$ cat config.mk
export PLATFORM = ihp-sg13g2
export DESIGN_NAME = sdram_capture_writer
export DESIGN_NICKNAME = d
export VERILOG_FILES = /design/src/rtl/drm_pkg.sv /design/src/rtl/capture_word_fifo.sv /design/src/rtl/sdram_capture_writer.sv
export SDC_FILE = /design/constraint.sdc
export NUM_CORES = 1
export LEC_CHECK = 0
export ABC_AREA = 1
export BUFFER_PORTS_ARGS = -buffer_cell sg13g2_buf_2
export CAP_MARGIN = 15
export CORE_MARGIN = 20
export CORE_UTILIZATION = 25
export CTS_CLUSTER_SIZE = 7
export DETAILED_ROUTE_END_ITERATION = 16
export HOLD_SLACK_MARGIN = 0.1
export PLACE_DENSITY_LB_ADDON = 0.2
export SETUP_SLACK_MARGIN = 0.4
export SLEW_MARGIN = 30
export SYNTH_ARGS = -nofsm -noshare
export SYNTH_HDL_FRONTEND = slang
export SYNTH_HIERARCHICAL = 1
export SYNTH_SLANG_ARGS = --single-unit
$ cat constraint.sdc
create_clock -name M100CLK -period 2 [get_ports M100CLK]
set_clock_uncertainty 0.2 [all_clocks]
set_input_delay 0.2 -clock M100CLK [delete_from_list [all_inputs] [get_ports M100CLK]]
set_output_delay 0.2 -clock M100CLK [all_outputs]
set_load 0.05 [all_outputs]
$ cat src/rtl/drm_pkg.sv
// Shared types and widths for the SDRAM capture path.
package drm_pkg;

  localparam int SDRAM_ADDR_W = 25;
  localparam int SDRAM_DATA_W = 16;
  localparam int SDRAM_BE_W   = SDRAM_DATA_W / 8;
  localparam int FIFO_W       = SDRAM_DATA_W + SDRAM_BE_W;

  typedef enum logic [1:0] {
    ST_IDLE    = 2'd0,
    ST_CAPTURE = 2'd1,
    ST_DRAIN   = 2'd2
  } cap_state_t;

  // One queued SDRAM word: byte enables travel with the data.
  typedef struct packed {
    logic [SDRAM_BE_W-1:0]   be;
    logic [SDRAM_DATA_W-1:0] data;
  } fifo_word_t;

endpackage

$ cat src/rtl/capture_word_fifo.sv
// Word FIFO between the byte packer and the Avalon write port.
// A push into a full FIFO is still taken when a pop happens in the same cycle.
module capture_word_fifo
  import drm_pkg::*;
#(
  parameter int DEPTH = 16,
  parameter int W     = FIFO_W,
  localparam int AW    = $clog2(DEPTH),
  localparam int CNT_W = AW + 1
) (
  input  logic             M100CLK,
  input  logic             reset,
  input  logic             push,
  input  logic [W-1:0]     push_data,
  output logic             push_ok,
  input  logic             pop,
  output logic [W-1:0]     head,
  output logic [CNT_W-1:0] count
);

  localparam logic [CNT_W-1:0] DEPTH_C = CNT_W'(DEPTH);

  logic [W-1:0]  mem [DEPTH];
  logic [AW-1:0] wr_ptr;
  logic [AW-1:0] rd_ptr;
  logic          pop_ok;

  // Accept/pop qualification from the registered occupancy.
  always_comb begin
    pop_ok  = pop && (count != '0);
    push_ok = push && ((count != DEPTH_C) || pop_ok);
  end

  assign head = mem[rd_ptr];

  // Storage array; contents need no reset since count gates visibility.
  always_ff @(posedge M100CLK) begin
    if (push_ok) begin
      mem[wr_ptr] <= push_data;
    end
  end

  // Pointer and occupancy tracking.
  always_ff @(posedge M100CLK) begin
    if (reset) begin
      wr_ptr <= '0;
      rd_ptr <= '0;
      count  <= '0;
    end else begin
      if (push_ok) wr_ptr <= wr_ptr + AW'(1);
      if (pop_ok)  rd_ptr <= rd_ptr + AW'(1);
      case ({push_ok, pop_ok})
        2'b10:   count <= count + CNT_W'(1);
        2'b01:   count <= count - CNT_W'(1);
        default: count <= count;
      endcase
    end
  end

endmodule

$ cat src/rtl/sdram_capture_writer.sv
// Packs ADC bytes into 16-bit words and streams them to SDRAM over Avalon-MM.
//
// state      | meaning
// -----------+---------------------------------------------------------
// ST_IDLE    | waiting for arm; outputs quiet
// ST_CAPTURE | packing samples into words and writing them out
// ST_DRAIN   | arm dropped; flushing FIFO, new samples and arm ignored
module sdram_capture_writer
  import drm_pkg::*;
#(
  parameter logic [SDRAM_ADDR_W-1:0] BASE_ADDR  = 25'h0000000,
  parameter logic [SDRAM_ADDR_W-1:0] ADDR_LIMIT = 25'h1FFFFFF,
  parameter int                      DEPTH      = 16
) (
  input  logic                    M100CLK,
  input  logic                    reset,
  input  logic                    arm,
  input  logic                    sample_valid,
  input  logic [7:0]              sample,
  output logic                    av_chipselect,
  output logic [SDRAM_ADDR_W-1:0] av_address,
  output logic [SDRAM_BE_W-1:0]   av_byteenable,
  output logic [SDRAM_DATA_W-1:0] av_writedata,
  output logic                    av_write,
  input  logic                    av_waitrequest,
  output logic                    busy,
  output logic                    overflow,
  output logic                    wrapped,
  output logic [SDRAM_ADDR_W-1:0] words_written
);

  localparam int CNT_W = $clog2(DEPTH) + 1;

  cap_state_t       state;
  logic             half_valid;
  logic [7:0]       half_byte;
  logic             arm_start;
  logic             pair_push;
  logic             pad_push;
  logic             push;
  logic             push_ok;
  logic             wr_accept;
  fifo_word_t       push_word;
  fifo_word_t       head_word;
  logic [CNT_W-1:0] fifo_count;

  // Push sources: a completed pair while armed, or the lone byte left when arm drops.
  always_comb begin
    arm_start      = (state == ST_IDLE) && arm;
    pair_push      = (state == ST_CAPTURE) && arm && sample_valid && half_valid;
    pad_push       = (state == ST_CAPTURE) && !arm && half_valid;
    push           = pair_push || pad_push;
    push_word.data = pad_push ? {8'h00, half_byte} : {sample, half_byte};
    push_word.be   = pad_push ? 2'b01 : 2'b11;
  end

  capture_word_fifo #(
    .DEPTH (DEPTH),
    .W     (FIFO_W)
  ) u_fifo (
    .M100CLK   (M100CLK),
    .reset     (reset),
    .push      (push),
    .push_data (push_word),
    .push_ok   (push_ok),
    .pop       (wr_accept),
    .head      (head_word),
    .count     (fifo_count)
  );

  // Avalon port is driven straight from the FIFO head so it stays stable under waitrequest.
  always_comb begin
    av_write      = (fifo_count != '0);
    av_chipselect = av_write;
    av_writedata  = av_write ? head_word.data : '0;
    av_byteenable = av_write ? head_word.be : '0;
    wr_accept     = av_write && !av_waitrequest;
  end

  // Sequencer and byte packer.
  always_ff @(posedge M100CLK) begin
    if (reset) begin
      state      <= ST_IDLE;
      busy       <= 1'b0;
      half_valid <= 1'b0;
      half_byte  <= '0;
    end else begin
      case (state)
        ST_IDLE: begin
          if (arm) begin
            state      <= ST_CAPTURE;
            busy       <= 1'b1;
            half_valid <= 1'b0;
            half_byte  <= '0;
          end
        end
        ST_CAPTURE: begin
          if (!arm) begin
            state      <= ST_DRAIN;
            half_valid <= 1'b0;
          end else if (sample_valid) begin
            if (half_valid) begin
              half_valid <= 1'b0;
            end else begin
              half_valid <= 1'b1;
              half_byte  <= sample;
            end
          end
        end
        ST_DRAIN: begin
          if ((fifo_count == '0) && !half_valid) begin
            state <= ST_IDLE;
            busy  <= 1'b0;
          end
        end
        default: begin
          state <= ST_IDLE;
          busy  <= 1'b0;
        end
      endcase
    end
  end

  // Address, word count and sticky status, all restarted on each new arm.
  always_ff @(posedge M100CLK) begin
    if (reset || arm_start) begin
      av_address    <= BASE_ADDR;
      words_written <= '0;
      wrapped       <= 1'b0;
      overflow      <= 1'b0;
    end else begin
      if (push && !push_ok) begin
        overflow <= 1'b1;
      end
      if (wr_accept) begin
        if (av_address == ADDR_LIMIT) begin
          av_address <= BASE_ADDR;
          wrapped    <= 1'b1;
        end else begin
          av_address <= av_address + SDRAM_ADDR_W'(1);
        end
        if (words_written != '1) begin
          words_written <= words_written + SDRAM_ADDR_W'(1);
        end
      end
    end
  end

endmodule

==> qor.yml, run 1 <==
area_delta_synth_final_pct: 52.4
clkSlewWorstSetupHoldPaths_ns: 0.03
synth_compound_area_frac: 0.150
port_buffers: 85
grt_max_degree: 17
gr-usage-metal2: 0.148
ys_warn_count: 4
post-route-period-util: 0.952
synth_comb_area_leader: "simple AND/OR/NAND/NOR gates"
grt_pass1_wl_mm: 122
hold_class: "input port to flop"
peakVddDrop_mv: 18.2
outcome: "complete, no violations"
antenna_found_initial: 0
rsz0062_at_grt: "true"
timing.final.crit_period_ns: 1.90
clockBufferDepth: 3
post-route-util: 0.385
crit_fanout: 7
p_clk_frac: 0.409
critical_path_class: "flop to output port"
synthMuxAreaShare: 0
power.static_leakage_uw: 5.52
io_pins: 86
cts_buffers: 62
synth_cell_types: 34
grt_usage: 0.0630
maxSlewHeadroom: 0.874
top_usage_layer: "Metal2"
rows: 96
place_ws_ns: 0.0701
drive_above_1_share: 0.249
yosys_most_used_dff: "dfrbpq_1"
cts_root_buf: "buf_16"
grt_remaining_overflow: 0
route.detailed.drc: 0
tightest_slew_ns: 0.316
arrival_ns: 1.50
clock.fmax_ghz: 0.525
finalMaxSlewViolations: 0
maxCapViolations: 0
drt_wl_total_mm: 82.2
grt_pass1_vias: 17500
power_density_nw_per_um2: 344
dr.first_iter.drc_count: 677
synthTopCellsByArea: "dfrbpq_1 (54%), o21ai_1 (11%), nand2_1 (9.1%)"
cts_max_level: 3
setup_viol: 0
dp_hpwl_mm: 57.2
setup.worst_path.end_class: "output port"
final_cell_mix: "o21ai_1 (397), tiehi (370), dfrbpq_1 (348)"
start_util: 0.253
antenna_cells: 0
synthSimpleGateAreaFrac: 0.210
clock_latency_ns: 0.29
ant_nets: 0
syn_area_um2: 33700
required_ns: 1.60
drv_fanout: 0
taps: 0
switching_share: 0.153
vias: 16800
synth-xor-area-share: 0.00561
internal-power_uw: 14900
dieWidth_um: 407
avgViaCountPerCell: 5.35
setup_ws_ns: 0.0957
place_congestion: 0.502
ys_seq_area_frac: 0.537
switching_power_uw: 2700
post_drt_wl_per_cell_um: 26.1
cts.sinks: 369
layout_commonest_cell: "o21ai_1"
drt_pass1_iterations: 5
coreArea_um2: 133000
dieArea_um2: 166000
synth_top_cell_area_share: 0.537
postSynthAreaPerCell_um2: 15.8
die_h_um: 407
tritoncts: "built"
use_metal4: 0
grt_use_metal3: 0.108
hold_viol: 0
worstSetupStartpointType: "flop"
nets: 3152
synth_largest_area_cell: "dfrbpq_1"
seqPwrFrac: 0.571
syn_inst: 2130
synth-seq-cells: 369
combPwrFrac: 0.020
[layer usage]
| metal | vias up | wire, um |
|---|---|---|
| Metal1 | 8959 | - |
| Metal2 | 7678 | 43600 |
| Metal3 | 211 | 37500 |
| Metal4 | 0 | 1150 |
| Metal5 | - | 0 |
[path summary, 6_finish.rpt]
check / from / end / slack (ns) / depth (start not counted)
worst max-delay path: flop / av_byteenable[0] / 0.1 / 12
worst min-delay path: arm / busy / 0.08 / 5
worst max register to register: words_written[0] / words_written[18] / 0.11 / 17
worst min register to register: u_fifo/mem[3][4] / u_fifo/mem[3][4] / 0.09 / 2
[state kept, by name (all words and copies together) (netlist names), 2 cells and up, named ones only]
register / cells
u_fifo/mem: 288
av_address: 25
words_written: 25
half_byte: 8
u_fifo/count: 5
u_fifo/rd_ptr: 4
u_fifo/wr_ptr: 4
state: 2
[Yosys cell counts (21+ instances only)]
cell type    n
o21ai_1    397
nor3_1      44
nand3_1    162
buf_8       46
inv_1      176
a21oi_1    129
nand2b_1    42
nor2b_1     37
nor2_1      74
nand2_2     39
buf_2       21
buf_1       63
dfrbpq_1   369
nand2_1    423
[through the flow]
stage,total power [uW],hold slack [ns],TNS [ns],cells,instance area [um^2]
6_report,17600,0.0767,0,3151,51300
5_1_grt,18100,0.103,-0.445,3151,51300
4_1_cts,17700,0.100,0,3082,48000
3_5_place_dp,10400,0.0799,0,2701,37500
3_3_place_gp,10400,0.0699,0,2701,37500
2_1_floorplan,10300,0.0569,0,2498,36600
[area by class of cell]
cell class	count	area, um^2
Inverter	185	1100
Timing Repair Buffer	731	13100
Clock buffer	75	3020
Fill cell	8283	81800
Multi-Input combinational cell	1420	13300
Tie cell	370	2690
Sequential cell	369	18100
Clock inverter	1	7.26
[power groups by stage]
stage / sequential (uW) / clock (uW) / combinational, uW
4_1_cts: 10100 / 7310 / 343
6_report: 10100 / 7210 / 359
2_1_floorplan: 10100 / 0 / 208
3_3_place_gp: 10100 / 0 / 301
3_5_place_dp: 10100 / 0 / 302
5_1_grt: 10100 / 7600 / 407
[logic make-up after synthesis]
group,count (synthesis)
AOI/OAI and AO/OA,546
xor gates and xnor gates,13
other,2
buffers and inverters,339
and+or+nand+nor,861
DFF,369
[timing repair]
action | 4_1_cts | 5_1_grt
setup buffers | 110 | 68
pin swaps | 96 | 92
hold endpoints to repair | 236 | 2
hold buffers | 195 | 2
endpoints found under the setup margin | 340 | 356
resized for setup | 476 | 342
[worst max-delay path, cell delays in order (launching register included)]
cell	delay [ns]
dfrbpq_2	0.24
buf_8	0.11
buf_16	0.08
buf_16	0.08
buf_16	0.08
buf_16	0.07
a21oi_2	0.05
o21ai_1	0.06
nand3_1	0.05
nand3_1	0.09
nand2_1	0.06
nor2b_2	0.12
buf_8	0.10
(Power assumes the default switching activity.)
==> run 2, diff against run 1 <==
--- a/config.mk
+++ b/config.mk
@@ -8,6 +8,7 @@
 export ABC_AREA = 1
 export BUFFER_PORTS_ARGS = -buffer_cell sg13g2_buf_2
 export CAP_MARGIN = 15
+export CORE_ASPECT_RATIO = 0.8
 export CORE_MARGIN = 20
 export CORE_UTILIZATION = 25
 export CTS_CLUSTER_SIZE = 7
==> qor.yml, run 2 (synthesized netlist as in run 1, its figures left out) <==
ff2ff_path_depth: 19
tritoncts: "built"
route.detailed.drc: 0
crit_chain: "buf_16, buf_16, buf_2, o21ai_1, nand3_1, and2_2, a22oi_1, nor2b_2, buf_8"
drv_fanout: 0
final_cell_mix: "o21ai_1 (397), tiehi (370), dfrbpq_1 (347)"
antenna_cells: 0
coreArea_um2: 133000
timing.final.crit_period_ns: 1.96
worstSetupStartpointType: "flop"
stdcell_count: 3126
outcome: "complete, no violations"
grt_remaining_overflow: 0
place_congestion: 0.490
clock.fmax_ghz: 0.510
tns_ns: 0
cts_buffers: 62
post_drt_wl_per_cell_um: 27.1
die_h_um: 368
dp_cells: 2700
r2r-end: "half_valid"
setup_viol: 0
grt_max_degree: 17
max_stage_delay_ns: 0.21
grt_pass1_wl_mm: 124
reg_top3: "u_fifo/mem: 288 flops, av_address: 25 flops, words_written: 25 flops"
r2r-start: "state[0]"
dr.first_iter.drc_count: 705
cp.depth: 9
place_ws_ns: -0.0537
cts.sinks: 369
critical_path_buf_inv_count: 4
drt_pass1_iterations: 4
clockBufferDepth: 3
dp_hpwl_mm: 59.4
rows: 86
antenna_found_initial: 0
cts_max_level: 3
drive_above_1_share: 0.271
crit_fanout: 7
cts_root_buf: "buf_16"
layout_commonest_cell: "o21ai_1"
required_ns: 1.60
metal3_length_mm: 41.1
wl_metal4_mm: 1.09
post-route-period-util: 0.980
timing.hold.ws_ns: 0.0938
tightest_slew_ns: 0.328
port_buffers: 85
arrival_ns: 1.56
endpoint: "av_writedata[11]"
critPathTopFamily: "simple AND/OR/NAND/NOR gates"
taps: 0
hold_viol: 0
drt_wl_total_mm: 84.7
start_util: 0.253
regToRegSetupSlack_ns: 0.20
dieArea_um2: 166000
clkSlewWorstSetupHoldPaths_ns: 0.02
io_pins: 86
avgViaCountPerCell: 5.33
setup_ws_ns: 0.0393
post-route-util: 0.385
wirelength_metal2_mm: 42.6
maxSlewHeadroom: 0.869
rsz0062_at_grt: "true"
hold_class: "flop to flop"
finalMaxSlewViolations: 0
critical_path_class: "flop to output port"
dieWidth_um: 450
ant_nets: 0
setup.worst_path.end_class: "output port"
critPathSlowestCell: "dfrbpq_2"
maxCapViolations: 0
grt_usage: 0.0641
grt_pass1_vias: 17300
clock_latency_ns: 0.30
vias: 16700
power_density_nw_per_um2: 344
worst_path_most_repeated_cell: "buf_16"
regMostFlops: "u_fifo/mem"
nets: 3126
power.static_leakage_uw: 5.52
largest_reg_flops: 288
area_delta_synth_final_pct: 52.5
peakVddDrop_mv: 6.99
-- run 2: cell count changes in the layout (fill, tap and decap cells not counted), moves of 6 or more --
cell / before / now
buf_8: 114 / 108
nand2_2: 195 / 265
nand2_1: 267 / 197
buf_1: 189 / 166
-- run 2: layout make-up --
cell class | count | area [um^2]
fillers | 8333 | 81900
multi-input cells | 1420 | 13500
clock buffers | 76 | 3030
tie cells | 370 | 2690
clock inverters | 1 | 7.26
flip-flops and latches | 369 | 18100
repair buffers | 705 | 12900
inverters | 185 | 1060
-- run 2: where the power goes --
group | internal, uW | switching, uW | total (uW)
registers | 10000 | 15.5 | 10100
logic | 115 | 269 | 384
clock network | 4780 | 2430 | 7210
-- run 2: per-stage QoR --
stage,total power (uW),area [um^2]
after detailed placement,10500,37500
after CTS,17700,48200
after global routing,18100,51300
final,17700,51300
after floorplan,10300,36600
after global placement,10500,37500
-- run 2: worst reg2reg max path, stage by stage (launching register included) --
cell,delay [ns]
dfrbpq_1,0.17
inv_2,0.04
nor2_2,0.06
o21ai_1,0.08
buf_1,0.08
buf_1,0.06
buf_1,0.06
buf_1,0.06
buf_1,0.06
buf_1,0.06
buf_1,0.06
buf_1,0.07
buf_1,0.06
buf_1,0.06
buf_1,0.06
buf_1,0.06
buf_1,0.06
buf_1,0.07
or4_1,0.17
a21oi_2,0.06
-- run 2: layer usage --
| metal | track usage | share of wire | up-vias |
|---|---|---|---|
| Metal1 | - | - | 8920 |
| Metal2 | 0.140 | 0.50 | 7543 |
| Metal3 | 0.118 | 0.48 | 213 |
| Metal4 | 0.000300 | 0.013 | 0 |
| Metal5 | 0 | 0 | - |
-- run 2: what timing repair did --
item                                    in CTS  in global routing
endpoints found under the setup margin     344                353
setup buffers                               92                 65
pin swaps                                  116                106
hold buffers                               192                  0
endpoints found under the hold margin      227                  0
gates resized for setup                    541                356
-- run 2: how the worst min path moves through the flow --
| stage | from | end | depth (start not counted) |
|---|---|---|---|
| floorplan | u_fifo/rd_ptr[3] | flop | 1 |
| global placement | u_fifo/mem[8][2] | u_fifo/mem[8][2] | 2 |
| detailed placement | u_fifo/mem[8][1] | u_fifo/mem[8][1] | 2 |
| CTS | u_fifo/mem[2][5] | u_fifo/mem[2][5] | 2 |
| global route | u_fifo/mem[6][0] | u_fifo/mem[6][0] | 2 |
| finish | u_fifo/mem[1][4] | u_fifo/mem[1][4] | 2 |
==> run 3, diff against run 2 <==
--- a/config.mk
+++ b/config.mk
@@ -8,13 +8,13 @@
 export ABC_AREA = 1
 export BUFFER_PORTS_ARGS = -buffer_cell sg13g2_buf_2
 export CAP_MARGIN = 15
-export CORE_ASPECT_RATIO = 0.8
+export CORE_ASPECT_RATIO = 0.5
 export CORE_MARGIN = 20
 export CORE_UTILIZATION = 25
 export CTS_CLUSTER_SIZE = 7
 export DETAILED_ROUTE_END_ITERATION = 16
 export HOLD_SLACK_MARGIN = 0.1
-export PLACE_DENSITY_LB_ADDON = 0.2
+export PLACE_DENSITY = 0.44
 export SETUP_SLACK_MARGIN = 0.4
 export SLEW_MARGIN = 30
 export SYNTH_ARGS = -nofsm -noshare
==> qor.yml, run 3 (synthesized netlist as in run 1, its figures left out) <==
cts_root_buf: "buf_16"
cts_max_level: 3
final_area_um2: 52500
avgViaCountPerCell: 5.23
tritoncts: "built"
antenna_cells: 0
clock_latency_ns: 0.29
ant_nets: 0
grt_remaining_overflow: 0
reg_top3: "u_fifo/mem: 288 flops, av_address: 25 flops, words_written: 25 flops"
num-fill-cells: 8099
hold_class: "flop to flop"
drt_wl_total_mm: 84.3
dp_cells: 2701
grt_pass1_wl_mm: 125
finalMaxSlewViolations: 0
grt_max_degree: 17
final_cell_mix: "o21ai_1 (397), tiehi (370), dfrbpq_1 (348)"
setup_viol: 0
timing.final.crit_period_ns: 1.99
setup.worst_path.end_class: "output port"
drive_above_1_share: 0.251
clkSlewWorstSetupHoldPaths_ns: 0.03
clock.fmax_ghz: 0.503
dieArea_um2: 167000
route.detailed.drc: 0
area_delta_synth_final_pct: 56.1
grt_usage: 0.0634
die_h_um: 299
nets: 3190
antenna_found_initial: 0
dr.first_iter.drc_count: 572
cts_buffers: 62
taps: 0
dp_hpwl_mm: 57.7
tightest_slew_ns: 0.364
layout_commonest_cell: "o21ai_1"
io_pins: 86
post_drt_wl_per_cell_um: 26.4
drt_pass1_iterations: 4
post-route-period-util: 0.995
rsz0062_at_grt: "true"
hold_viol: 0
dieWidth_um: 559
start_util: 0.256
maxSlewHeadroom: 0.855
grt_pass1_vias: 17600
drv_fanout: 0
outcome: "complete, no violations"
vias: 16700
largest_reg_flops: 288
stdcell_count: 3188
maxCapViolations: 0
rows: 67
clockBufferDepth: 3
worstSetupStartpointType: "flop"
port_buffers: 85
place_congestion: 0.472
arrival_ns: 1.59
power.static_leakage_uw: 5.35
coreArea_um2: 131000
regMostFlops: "u_fifo/mem"
crit_fanout: 4
cts.sinks: 369
power_density_nw_per_um2: 337
place_area_um2: 37400
required_ns: 1.60
critical_path_class: "flop to output port"
peakVddDrop_mv: 19.3
==> run 3: metrics by stage <==
stage / power, uW / worst slack [ns] / TNS [ns] / utilization / hold slack (ns)
3_3_place_gp: 10500 / 0.0241 / 0 / 0.285 / 0.0765
6_report: 17700 / 0.0105 / 0 / 0.400 / 0.0913
3_5_place_dp: 10500 / 0.0283 / 0 / 0.285 / 0.0785
2_1_floorplan: 10300 / 0.337 / 0 / - / 0.0569
5_1_grt: 18100 / -0.135 / -1.52 / 0.400 / 0.103
4_1_cts: 17800 / -0.0391 / -0.195 / 0.374 / 0.100
==> run 3: worst max-delay path: stages, from the launching register on <==
cell and delay [ns]:
dfrbpq_2 0.26, buf_8 0.13, buf_8 0.08, a21oi_1 0.05
o21ai_1 0.05, nand3_1 0.12, and2_1 0.11, a22oi_1 0.20
nor2b_2 0.18, buf_8 0.11
==> run 3: power by group <==
part,total (uW),internal [uW],switching (uW)
Combinational,382,117,265
Clock,7240,4770,2470
Sequential,10100,10000,11.0
==> run 3: cell type report <==
cell class | count | area (um^2) | area share
Tie cell | 370 | 2690 | 0.0511
Clock buffer | 74 | 3010 | 0.0574
Inverter | 185 | 1090 | 0.0208
Multi-Input combinational cell | 1420 | 13300 | 0.253
Sequential cell | 369 | 18100 | 0.345
Timing Repair Buffer | 769 | 14300 | 0.272
Clock inverter | 1 | 7.26 | 0.000138
==> run 3: routing by layer <==
metal	part of all wire	routed length (um)	GRT usage	vias up
Metal3	0.46	39000	0.112	130
Metal5	0.0025	210	0.000583	-
Metal2	0.52	44200	0.144	7485
Metal1	-	-	-	9052
Metal4	0.0099	835	0.000498	6
==> run 3: repair_timing <==
| action | in CTS | in global routing |
|---|---|---|
| setup buffers | 114 | 61 |
| endpoints found under the setup margin | 349 | 363 |
| pin swaps | 104 | 90 |
| hold buffers | 237 | 0 |
| endpoints found under the hold margin | 254 | 0 |
| gates resized for setup | 514 | 349 |
==> run 3: path summary, 6_finish.rpt <==
| kind | cells past startpoint | from | end | slack [ns] |
|---|---|---|---|---|
| worst min-delay path | 2 | u_fifo/mem[13][14] | u_fifo/mem[13][14] | 0.09 |
| worst max-delay path | 9 | flop | av_writedata[11] | 0.01 |
| worst max register to register | 21 | words_written[1] | words_written[2] | 0.07 |
| worst min register to register | 2 | u_fifo/mem[13][14] | u_fifo/mem[13][14] | 0.09 |
